`config.mk`:
```
export PLATFORM = asap7
export DESIGN_NAME = regfile_debug_access
export DESIGN_NICKNAME = d
export VERILOG_FILES = /design/src/rtl/regfile_debug_access.sv
export SDC_FILE = /design/constraint.sdc
export NUM_CORES = 1
export LEC_CHECK = 0
export BUFFER_PORTS_ARGS = -buffer_cell BUFx3_ASAP7_75t_R
export CAP_MARGIN = 20
export CELL_PAD_IN_SITES_DETAIL_PLACEMENT = 0
export CELL_PAD_IN_SITES_GLOBAL_PLACEMENT = 1
export CORE_UTILIZATION = 41
export CORNER = WC
export DETAILED_ROUTE_END_ITERATION = 8
export PLACE_DENSITY_LB_ADDON = 0.1
export SLEW_MARGIN = 5
export SYNTH_ARGS = -nofsm -noshare
export SYNTH_HDL_FRONTEND = slang
export SYNTH_SLANG_ARGS = --single-unit
export TNS_END_PERCENT = 5
```
`constraint.sdc`:
```
# times in ps, capacitances in fF
create_clock -name clock -period 1099 [get_ports clock]
set_input_delay 164.85 -clock clock [delete_from_list [all_inputs] [get_ports clock]]
set_output_delay 164.85 -clock clock [all_outputs]
set_load 2 [all_outputs]
```
`src/rtl/regfile_debug_access.sv`:
```
// Debug access port for the integer register file.
// A debug command halts the core, performs one register read or write
// while the core is stalled, then holds the response until it is consumed.
// Optional feature: define DEBUG_HALT_TIMEOUT_EN to abort a command with
// rsp_error=1 when halt_ack does not arrive within HALT_TIMEOUT cycles.
module regfile_debug_access #(
  parameter int XLEN         = 32,
  parameter int HALT_TIMEOUT = 255
) (
  input  logic            clock,
  input  logic            reset,
  input  logic            cmd_valid,
  output logic            cmd_ready,
  input  logic            cmd_write,
  input  logic [4:0]      cmd_addr,
  input  logic [XLEN-1:0] cmd_wdata,
  output logic            rsp_valid,
  input  logic            rsp_ready,
  output logic [XLEN-1:0] rsp_rdata,
  output logic            rsp_error,
  output logic            halt_req,
  input  logic            halt_ack,
  output logic [4:0]      rf_read_reg,
  input  logic [XLEN-1:0] rf_read_data,
  output logic [4:0]      rf_write_reg,
  output logic [XLEN-1:0] rf_write_data,
  output logic            rf_write_enable
);

  typedef enum logic [1:0] {IDLE, HALT, ACCESS, RESP} state_t;

  state_t            state;
  state_t            state_next;
  logic              lat_write;
  logic [4:0]        lat_addr;
  logic [XLEN-1:0]   lat_wdata;
  logic              accept;
  logic              timeout;

  assign accept = cmd_valid && cmd_ready;

`ifdef DEBUG_HALT_TIMEOUT_EN
  localparam int CW = (HALT_TIMEOUT > 1) ? $clog2(HALT_TIMEOUT) : 1;

  logic [CW-1:0] wait_cnt;

  // Count unacknowledged HALT cycles; cleared whenever HALT is left
  always_ff @(posedge clock) begin
    if (!reset) begin
      wait_cnt <= '0;
    end else if (state == HALT && !halt_ack) begin
      wait_cnt <= wait_cnt + CW'(1);
    end else begin
      wait_cnt <= '0;
    end
  end

  // Abort fires on the edge where the count reaches HALT_TIMEOUT, so an
  // unacknowledged HALT lasts exactly HALT_TIMEOUT cycles.
  assign timeout = (wait_cnt == CW'(HALT_TIMEOUT - 1));

  // Error flag: set on halt timeout, cleared by a completed access
  always_ff @(posedge clock) begin
    if (!reset) begin
      rsp_error <= 1'b0;
    end else if (state == ACCESS) begin
      rsp_error <= 1'b0;
    end else if (state == HALT && !halt_ack && timeout) begin
      rsp_error <= 1'b1;
    end
  end
`else
  logic unused_timeout_cfg;
  assign unused_timeout_cfg = ^HALT_TIMEOUT;
  assign timeout            = 1'b0;
  assign rsp_error          = 1'b0;
`endif

  // State register
  always_ff @(posedge clock) begin
    if (!reset) begin
      state <= IDLE;
    end else begin
      state <= state_next;
    end
  end

  // Next-state logic; halt_ack takes priority over a same-cycle timeout
  always_comb begin
    state_next = state;
    unique case (state)
      IDLE:    if (accept) state_next = HALT;
      HALT: begin
        if (halt_ack)     state_next = ACCESS;
        else if (timeout) state_next = RESP;
      end
      ACCESS:  state_next = RESP;
      RESP:    if (rsp_ready) state_next = IDLE;
      default: state_next = IDLE;
    endcase
  end

  // State-decoded outputs; register file ports are driven only in ACCESS
  always_comb begin
    cmd_ready       = (state == IDLE);
    halt_req        = (state == HALT) || (state == ACCESS);
    rsp_valid       = (state == RESP);
    rf_read_reg     = '0;
    rf_write_reg    = '0;
    rf_write_data   = '0;
    rf_write_enable = 1'b0;
    if (state == ACCESS) begin
      rf_read_reg     = lat_addr;
      rf_write_reg    = lat_addr;
      rf_write_data   = lat_wdata;
      rf_write_enable = lat_write && (lat_addr != 5'd0);
    end
  end

  // Command capture and response data
  always_ff @(posedge clock) begin
    if (!reset) begin
      lat_write <= 1'b0;
      lat_addr  <= '0;
      lat_wdata <= '0;
      rsp_rdata <= '0;
    end else begin
      if (accept) begin
        lat_write <= cmd_write;
        lat_addr  <= cmd_addr;
        lat_wdata <= cmd_wdata;
      end
      if (state == ACCESS) begin
        rsp_rdata <= (!lat_write && lat_addr != 5'd0) ? rf_read_data : '0;
      end else if (state == HALT && !halt_ack && timeout) begin
        rsp_rdata <= '0;
      end
    end
  end

endmodule

```
* Word level (Yosys, flattened, before mapping)
Index checks and enable logic that the tools add are counted.
Storage, ports and cells: flip-flop bits (word level) 72, input bits 75, output and inout bits 79, word-level logic and storage cells 28
Operators by class: equal/unequal tests 6, mux-type cells 9, reductions and logical operators 8
Operators by type and width (count):
- 2-to-1 mux 32 bit | 3
- case mux 2 bit (4 select lines) | 1
- 2-to-1 mux 2 bit | 3
- 2-to-1 mux 5 bit | 1
- nonzero test 5 bit | 1
- == test 2 bit, second input constant | 2
- inequality test 2 x 1 -> 1 bit, second input constant | 2
- logical AND 1 bit | 3
- AND reduction 3 bit | 1
- == test 2 x 1 -> 1 bit, second input constant | 1
- zero test 2 bit | 1
- inequality test 2 bit, second input constant | 1
- zero test 1 bit | 1
- logical OR 1 bit | 1
- 2-to-1 mux 1 bit | 1

* Longest topological paths before layout
Gate-level depths: netlist of the first run.
word-level depth 4, mapped depth 8

* Worst setup path before layout of the first run
OpenSTA, ideal clock, no wires.
path kind reg2out, start reg state[1], end out rf_write_reg[0], arrival time 365.7 ps, data required time 934.2 ps, path slack 568.5 ps, stages on the path, launching flop included 7, path through DFFHQNx1 -> INVx1 -> NAND2x1 -> BUFx2 -> BUFx3 -> NOR2x1 -> BUFx2
On the way: cells in the longest elaborated chain, start to end 2
RTL lines:
- start: declaration | line 32 | state_t state;
- start signal: assignment | line 84 | state <= state_next;
- == test 2 bit | line 112 | if (state == ACCESS) begin
- 2-to-1 mux 5 bit
- end: declaration | line 25 | output logic [4:0] rf_write_reg,
No other way between the ends.

* Final worst setup path of the first run
start reg state[1], end out rf_read_reg[0]
On the way: cells in the longest elaborated chain, start to end 2
RTL lines:
- == test 2 bit | line 112
- 2-to-1 mux 5 bit | line 112
- end: declaration | line 23 | output logic [4:0] rf_read_reg,
No other way between the ends.

==> impl_metrics.csv, run 1 <==
group,metric,value,unit
sta,finalCritPeriodShare,65.25,%
die,ios,154,
cts,clk_path_buf_depth,2,
cells_and_area,area_growth,16.69,%
synthesis,syn_area,51.45,µm²
die,initial_core_util,41.78,%
global_routing,grt_util_m2,16.28,%
worst_setup_path,cp_data_arrival_time,552,ps
detailed_routing,drt_iter0_markers,76,
worst_setup_path,cp_slowest_cell,"BUFx2",
cells_and_area,diodes,0,
cts,clock_latency,91,ps
power,pwr_density_cell,2353,nW/µm²
die,die_x,13.20,µm
sta,fmax,1.394,GHz
cts,cts_resized,0,
worst_hold_path,worstHoldPathType,"flip-flop to flip-flop",
cells_and_area,fin_util,48.76,%
die,dieHeight,13.20,µm
sta,hold_violations,0,
sta,fin_crit,717.1,ps
cts,path_clk_slew,35,ps
placed_design,portBuffers,152,
sta,rsz0062_at_grt,"no",
placed_design,gp_congestion,0.5232,
sta,setup_viol,0,
sta,worst_pin_slew,259.8,ps
global_routing,grt_overflow,0,
synthesis,synth_warnings,1,
worst_setup_path,cp_cell_sequence,"INVx1 > NAND2x1 > BUFx2 > NOR2x1 > BUFx3",
cts,clock_sinks,72,
sta,max_slew_margin,18.80,%
detailed_routing,route.detailed.wl_per_inst,1.977,µm
worst_setup_path,endpoint_kind,"primary output",
cells_and_area,layout_common_cells,"BUFx3, DFFHQNx1, NAND2x1, OA211x2, NOR2x1",
sta,skew,6.587,ps
synthesis,synth.yosys.seq_area_share,40.80,%
global_routing,grt_pass1_vias,3574,
global_routing,grt_use_total,7.622,%
placed_design,hpwlAfterDp,747.1,µm
worst_setup_path,crit_path_max_incr_delay,134,ps
cells_and_area,drive_above_1_share,46.20,%
detailed_routing,num_vias,3690,
detailed_routing,viasPerCell,6.637,
cts,cts_hold_buf,0,
cells_and_area,final_nets,544,
cts,cts_tree,"done",
die,placementRows,41,
global_routing,use_m4,4.000,%
synthesis,syn_area_per_cell,0.1243,µm²
synthesis,syn_inst,414,
worst_setup_path,startpoint_type,"flip-flop",
detailed_routing,totalWireLength,1099,µm
synthesis,ys_types,19,
global_routing,m3_usage,13.35,%
power,p_leak,0.8406,µW
detailed_routing,drc,0,
detailed_routing,final_antenna_net_count,0,
global_routing,grt_max_degree,57,
outcome,status,"finished clean",
cts,post_cts.repair.setup_buffers,0,
worst_setup_path,rrSetupSlack,579,ps
synthesis,synth_nets,489,
global_routing,grt_pass1_wl,1708,µm
worst_setup_path,required,934,ps
synthesis,ys_ff_latch,72,
run,cap_violations,0,
sta,drv_slew,0,
cts,cts.htree.levels,3,
die,core_area,123.1,µm²
sta,finalSetupTns,0,ps
worst_setup_path,critPathKind,"flip-flop to primary output",
global_routing,gr-max-usage-layer,"M2",
power,ir_drop,1.244,mV
cells_and_area,final_common_cell,"BUFx3",
cts,cts-buffers-inserted,9,
die,dieArea,174.3,µm²
cts,cts-root-buf,"BUFx4",
detailed_routing,first_pass_iters,2,
worst_setup_path,path_max_fanout,25,
==> path summary, 6_finish.rpt <==
| check | startpoint | endpoint | cells after the start |
|---|---|---|---|
| setup / recovery | state[1] | rf_read_reg[0] | 5 |
| hold / removal | rsp_rdata[22] | rsp_rdata[22] | 2 |
| setup reg to reg | state[0] | lat_wdata[26] | 5 |
| hold reg to reg | rsp_rdata[22] | rsp_rdata[22] | 2 |
==> logic make-up (layout without fill, tap and decap cells) <==
logic type	Yosys count	after routing	share of synthesized area, %
AOI/OAI and AO/OA	74	74	16.72
DFF	72	72	40.80
other	1	1	0.08501
buffers and inverters	150	210	21.20
and+or+nand+nor	116	116	20.88
xor gates and xnor gates	1	1	0.3117
==> per-stage QoR <==
stage                     instances  setup WS [ps]  instance area (µm²)  hold WS (ps)  total power, µW
after floorplan                 414          568.5                51.45         136.3            98.69
after CTS                       556          377.5                60.04         100.5            142.3
after detailed placement        540          481.6                58.26         100.2            101.3
after global routing            556          350.4                60.04         102.5            145.7
after global placement          540          492.4                58.26         99.36            101.2
final                           556          381.9                60.04         99.93            141.3
==> sequential cells by signal (all words and copies together) (netlist names) <==
signal     cells
lat_addr       5
lat_wdata     32
state          2
rsp_rdata     32
lat_write      1
==> layout make-up <==
type / count / area [µm²]
tie: 1 / 0.04374
inverter: 36 / 1.575
multi-input combinational: 191 / 19.51
clock inverter: 1 / 0.07290
clock buffer: 15 / 1.706
sequential: 72 / 21.00
fill: 696 / 63.10
tap: 82 / 2.391
timing repair buffer: 158 / 13.75
==> power breakdown <==
part | switching, µW | total [µW] | internal [µW]
logic | 13.6 | 28.1 | 13.9
registers | 3.24 | 70.6 | 67.2
clock network | 20.8 | 42.5 | 21.7
==> critical path, delay by kind of cell (launching register included) <==
kind,cells,cell delay [ps]
and+or+nand+nor,2,127
buffers and inverters,3,216
DFF,1,103
==> metal layers <==
layer  up-vias  wire (µm)
M3         246        472
M4          97        107
M2        1899        439
M1        1448          -
M5           0         80
M7           -          0
M6           0          0
==> cells in the mapped netlist <==
library cell | count | area share [%]
NAND2x1 | 40 | 6.8
AND2x4 | 1 | 0.28
AND3x1 | 1 | 0.17
AND4x1 | 33 | 6.5
XOR2x2 | 1 | 0.31
NAND2x2 | 1 | 0.28
BUFx3 | 26 | 4.4
BUFx2 | 84 | 12
TIELOx1 | 1 | 0.085
BUFx12f | 3 | 1.5
BUFx6f | 1 | 0.28
AOI21x1 | 1 | 0.23
OA211x2 | 40 | 9.1
INVx1 | 36 | 3.1
AO32x1 | 32 | 7.3
AND2x2 | 2 | 0.34
NOR2x1 | 38 | 6.5
DFFHQNx1 | 72 | 41
AO21x1 | 1 | 0.17
(Power assumes the default switching activity.)
==> run 2: changes to the inputs <==
--- a/config.mk
+++ b/config.mk
@@ -5,11 +5,12 @@
 export SDC_FILE = /design/constraint.sdc
 export NUM_CORES = 1
 export LEC_CHECK = 0
+export ABC_AREA = 1
 export BUFFER_PORTS_ARGS = -buffer_cell BUFx3_ASAP7_75t_R
 export CAP_MARGIN = 20
 export CELL_PAD_IN_SITES_DETAIL_PLACEMENT = 0
 export CELL_PAD_IN_SITES_GLOBAL_PLACEMENT = 1
-export CORE_UTILIZATION = 41
+export CORE_UTILIZATION = 38
 export CORNER = WC
 export DETAILED_ROUTE_END_ITERATION = 8
 export PLACE_DENSITY_LB_ADDON = 0.1
==> constraint.sdc (replaced) <==
# times in ps, capacitances in fF
create_clock -name clock -period 686 [get_ports clock]
set_input_delay 102.9 -clock clock [delete_from_list [all_inputs] [get_ports clock]]
set_output_delay 102.9 -clock clock [all_outputs]
set_load 2 [all_outputs]
==> impl_metrics.csv, run 2 <==
group,metric,value,unit
outcome,status,"finished clean",
cts,cts-root-buf,"BUFx4",
cells_and_area,seq_area,21.00,µm²
sta,skew,5.053,ps
sta,setup_viol,0,
die,core_area,130.4,µm²
synthesis,synth_ff_type,"DFFHQNx1",
power,swShare,31.09,%
detailed_routing,num_vias,3666,
synthesis,synth_warnings,1,
cts,post_cts.repair.setup_buffers,0,
power,p_clk_share,25.0,%
sta,finalSetupTns,0,ps
cts,clock_sinks,72,
cells_and_area,drive_above_1_share,46.34,%
worst_setup_path,cp_cell_sequence,"INVx1 > NAND2x2 > BUFx6f > NOR2x1 > BUFx3",
placed_design,dp_slack,193.7,ps
synthesis,syn_area_per_cell,0.1258,µm²
detailed_routing,final_antenna_net_count,0,
synthesis,synthArstFlopShare,0,%
die,placementRows,42,
synthesis,ys_types,18,
die,dieArea,184.4,µm²
cts,cts.htree.levels,3,
worst_setup_path,cp_data_arrival_time,493,ps
power,p_sw,83.19,µW
cells_and_area,final_common_cell,"BUFx3",
synthesis,syn_area,50.94,µm²
synthesis,netlist.area_leader.share,41.21,%
synthesis,ys_ff_latch,72,
worst_setup_path,path_max_fanout,23,
cells_and_area,reg_top3,"lat_wdata: 32 flops, rsp_rdata: 32 flops, lat_addr: 5 flops",
synthesis,synth_nets,480,
cts,clk_path_buf_depth,2,
run,cap_violations,0,
sta,max_slew_margin,21.13,%
global_routing,grt_use_total,7.447,%
power,pwr_density_cell,4029,nW/µm²
cells_and_area,layout_common_cells,"BUFx3, AOI21x1, DFFHQNx1, NAND2x1, NOR2x1",
sta,finalWorstSetupSlack,89.91,ps
cells_and_area,multiInputGateArea,25.40,µm²
placed_design,hpwlAfterDp,803.3,µm
worst_setup_path,startpoint_type,"flip-flop",
synthesis,yosysMostFrequentCell,"AOI21x1",
synthesis,syn_inst,405,
die,dieHeight,13.58,µm
cells_and_area,final_cells,630,
power,combinationalPowerShare,29.0,%
cells_and_area,area_growth,30.39,%
global_routing,grt_pass1_vias,3646,
worst_setup_path,endpoint_kind,"primary output",
synthesis,synth_top_cell_by_area,"DFFHQNx1",
detailed_routing,route.detailed.wl_per_inst,1.710,µm
placed_design,dpl.cell_count,614,
synthesis,synth.yosys.seq_area_share,41.21,%
placed_design,portBuffers,152,
cells_and_area,fin_util,50.93,%
worst_setup_path,critPathKind,"flip-flop to primary output",
detailed_routing,totalWireLength,1077,µm
sta,finalCritPeriodShare,86.89,%
detailed_routing,viasPerCell,5.819,
global_routing,grt_max_degree,54,
power,ir_drop,1.215,mV
cts,clock_latency,92,ps
worst_setup_path,required,583,ps
sta,hold_violations,0,
cells_and_area,num-fill-cells,719,
worst_hold_path,worstHoldPathType,"input pin to flip-flop",
worst_setup_path,cp_slowest_cell,"DFFHQNx1",
worst_setup_path,crit_path_max_incr_delay,109,ps
placed_design,gp_congestion,0.5604,
cells_and_area,final_nets,616,
power,pwr-share-seq,46.0,%
die,ios,154,
detailed_routing,drt_iter0_markers,78,
sta,drv_slew,0,
detailed_routing,drc,0,
cts,cts_hold_buf,0,
sta,worst_pin_slew,252.4,ps
cts,cts_resized,0,
cts,cts_tree,"done",
cells_and_area,diodes,0,
power,p_int,183.5,µW
die,initial_core_util,39.06,%
global_routing,grt_pass1_wl,1694,µm
sta,rsz0062_at_grt,"no",
power,p_leak,0.9472,µW
sta,fmax,1.678,GHz
detailed_routing,first_pass_iters,3,
placed_design,postPlaceCellArea,64.69,µm²
cells_and_area,fin_area,66.43,µm²
synthesis,ys_top_cells_by_count,"AOI21x1, DFFHQNx1, NAND2x1",
global_routing,grt_overflow,0,
die,die_x,13.58,µm
cts,path_clk_slew,35,ps
sta,fin_crit,596.1,ps
cts,cts-buffers-inserted,9,
synthesis,synth.area.top_cells,"DFFHQNx1, AOI21x1, NAND2x1",
-- run 2: changes by cell type after synthesis, moves of 17 or more --
cell	previous run	this run
AO32x1	32	0
BUFx2	84	24
NAND2x1	40	66
AND2x2	2	36
AND4x1	33	0
BUFx3	26	9
OA211x2	40	0
AOI21x1	1	73
OA21x2	0	37
-- run 2: metrics by stage --
stage                     total power (µW)  hold slack, ps
after global placement               205.5           87.11
after detailed placement             205.8           88.61
after floorplan                      185.3           83.37
after CTS                            270.5           30.79
final                                267.6           35.35
after global routing                 277.5           30.25
-- run 2: critical path: cells and delay by family, from the launching register on --
family	cells	cell delay (ps)
and+or+nand+nor	2	124
DFF	1	109
buffers and inverters	3	156
-- run 2: logic make-up after synthesis --
kind of cell | synth area share (%)
other | 0.08586
AND/OR/NAND/NOR | 25.01
flip-flops | 41.21
AO/OA/AOI/OAI | 24.53
buffers and inverters | 8.844
XOR/XNOR | 0.3148
-- run 2: final timing paths --
kind | cells past startpoint | endpoint | slack, ps | from
max | 5 | rf_write_data[8] | 90 | state[1]
max reg2reg | 6 | rsp_rdata[14] | 207 | state[1]
min | 3 | lat_addr[2] | 35 | reset
min reg2reg | 1 | lat_addr[2] | 87 | lat_addr[2]
-- run 2: power groups by stage --
| stage | logic [µW] | registers [µW] | clock network, µW |
|---|---|---|---|
| 6_report | 77.7 | 123 | 66.8 |
| 4_1_cts | 78.8 | 123 | 68.4 |
| 3_3_place_gp | 78.3 | 127 | 0 |
| 5_1_grt | 82.2 | 124 | 71.4 |
| 2_1_floorplan | 59.4 | 126 | 0 |
| 3_5_place_dp | 78.6 | 127 | 0 |
-- run 2: final cells by class --
type,instances,area share [%]
Clock buffer,12,2.173
Clock inverter,4,0.4390
Inverter,39,2.678
Multi-Input combinational cell,258,38.24
Sequential cell,72,31.61
Tap cell,84,3.687
Tie cell,1,0.06585
Timing Repair Buffer,160,21.12
-- run 2: metal layers --
layer,GRT usage (%),wire [µm],share of wire (%),vias up
M1,-,-,-,1529
M2,15.11,403,37,1822
M3,12.46,445,41,210
M4,4.548,125,12,105
M5,5.191,102,9.5,0
M6,0,0,0,0
M7,0,0,0,-
==> run 3: changes to the inputs <==
--- a/config.mk
+++ b/config.mk
@@ -5,7 +5,6 @@
 export SDC_FILE = /design/constraint.sdc
 export NUM_CORES = 1
 export LEC_CHECK = 0
-export ABC_AREA = 1
 export BUFFER_PORTS_ARGS = -buffer_cell BUFx3_ASAP7_75t_R
 export CAP_MARGIN = 20
 export CELL_PAD_IN_SITES_DETAIL_PLACEMENT = 0
==> constraint.sdc (replaced) <==
# times in ps, capacitances in fF
create_clock -name clock -period 560 [get_ports clock]
set_input_delay 84 -clock clock [delete_from_list [all_inputs] [get_ports clock]]
set_output_delay 84 -clock clock [all_outputs]
set_load 10 [all_outputs]
==> impl_metrics.csv, run 3 (same netlist as run 1, synthesis figures left out) <==
group,metric,value,unit
outcome,status,"finished clean",
power,p_total,277.4,µW
worst_setup_path,startpoint,"state[1]",
worst_setup_path,startpoint_type,"flip-flop",
placed_design,postPlaceCellArea,58.64,µm²
detailed_routing,drc,0,
detailed_routing,num_vias,3681,
cts,cts-root-buf,"BUFx4",
cells_and_area,diodes,0,
sta,max_slew_margin,23.58,%
cells_and_area,reg_top3,"lat_wdata: 32 flops, rsp_rdata: 32 flops, lat_addr: 5 flops",
sta,worst_pin_slew,244.5,ps
global_routing,grt_use_total,7.300,%
cts,cts-buffers-inserted,9,
worst_setup_path,critPathKind,"flip-flop to primary output",
global_routing,gr-max-usage-layer,"M2",
detailed_routing,viasPerCell,6.609,
detailed_routing,drt_iter0_markers,119,
placed_design,hpwlAfterDp,775.1,µm
placed_design,dp_slack,113.0,ps
die,ios,154,
cells_and_area,fin_area,60.08,µm²
worst_setup_path,cp_data_arrival_time,442,ps
die,dieArea,185.9,µm²
cts,cts_tree,"done",
sta,drv_slew,0,
worst_setup_path,cp_slowest_cell,"DFFHQNx1",
die,die_x,13.64,µm
worst_setup_path,rrSetupSlack,136,ps
die,core_area,131.7,µm²
worst_setup_path,crit_path_max_incr_delay,103,ps
power,ir_drop,1.390,mV
cts,cts.htree.levels,3,
worst_setup_path,required,476,ps
sta,finalCritPeriodShare,93.98,%
worst_hold_path,worstHoldPathType,"input pin to flip-flop",
sta,skew,5.085,ps
worst_setup_path,r2r-start,"state[0]",
sta,hold_violations,0,
detailed_routing,first_pass_iters,3,
sta,setup_viol,0,
die,initial_core_util,39.08,%
worst_hold_path,hp-start,"cmd_wdata[5]",
cells_and_area,layout_common_cells,"BUFx3, DFFHQNx1, NAND2x1, OA211x2, NOR2x1",
cts,path_clk_slew,32,ps
detailed_routing,totalWireLength,1111,µm
die,placementRows,42,
detailed_routing,final_antenna_net_count,0,
cts,cts_resized,0,
global_routing,grt_max_degree,79,
cts,clock_latency,90,ps
sta,finalSetupTns,0,ps
global_routing,grt_pass1_wl,1690,µm
placed_design,portBuffers,152,
worst_setup_path,cp_cell_sequence,"INVx1 > NAND2x1 > BUFx10 > NOR2x1 > BUFx3",
placed_design,gp_congestion,0.5298,
sta,fmax,1.900,GHz
sta,finalWorstSetupSlack,33.73,ps
global_routing,use_m4,3.783,%
cts,clock_sinks,72,
detailed_routing,route.detailed.wl_per_inst,1.995,µm
global_routing,grt_util_m2,16.12,%
power,pwr_density_cell,4617,nW/µm²
power,p_leak,0.8430,µW
cells_and_area,area_growth,16.77,%
cts,clk_path_buf_depth,2,
global_routing,m3_usage,11.94,%
cts,cts_hold_buf,0,
cells_and_area,final_common_cell,"BUFx3",
global_routing,grt_pass1_vias,3500,
cts,post_cts.repair.setup_buffers,0,
cells_and_area,final_nets,546,
sta,fin_crit,526.3,ps
cells_and_area,fin_util,45.64,%
global_routing,grt_overflow,0,
sta,rsz0062_at_grt,"no",
cells_and_area,drive_above_1_share,46.09,%
run,cap_violations,0,
worst_setup_path,endpoint_kind,"primary output",
die,dieHeight,13.64,µm
worst_setup_path,path_max_fanout,54,
-- run 3: path summary, 6_finish.rpt --
path                    end  cells past startpoint
min            lat_wdata[5]                      2
max          rf_read_reg[0]                      5
max reg2reg   lat_wdata[27]                      5
min reg2reg   rsp_rdata[16]                      2
-- run 3: metrics by stage --
step	cells	hold WS, ps
6_report	557	38.41
3_5_place_dp	544	100.4
4_1_cts	557	33.97
5_1_grt	557	29.51
2_1_floorplan	414	139.7
3_3_place_gp	544	99.57
-- run 3: power breakdown --
group          internal [µW]  switching, µW
clock network           32.7           38.2
logic                   27.7           39.0
registers                132           6.85
total                    192           84.1
-- run 3: layer usage --
| layer | vias up | wire length [µm] |
|---|---|---|
| M7 | - | 0 |
| M6 | 0 | 0 |
| M5 | 0 | 92 |
| M4 | 97 | 125 |
| M3 | 241 | 451 |
| M2 | 1894 | 441 |
| M1 | 1449 | - |
-- run 3: area by class of cell --
class,count,area [µm²]
repair buffers,160,14.13
multi-input cells,191,19.51
well taps,84,2.449
tie cells,1,0.04374
flip-flops and latches,72,21.00
clock buffers,13,1.385
inverters,36,1.575
fillers,711,71.57
-- run 3: worst max-delay path, delay by kind of cell (launching register included) --
family,cells,cell delay [ps]
buffers and inverters,3,163
flip-flops,1,103
AND/OR/NAND/NOR,2,73
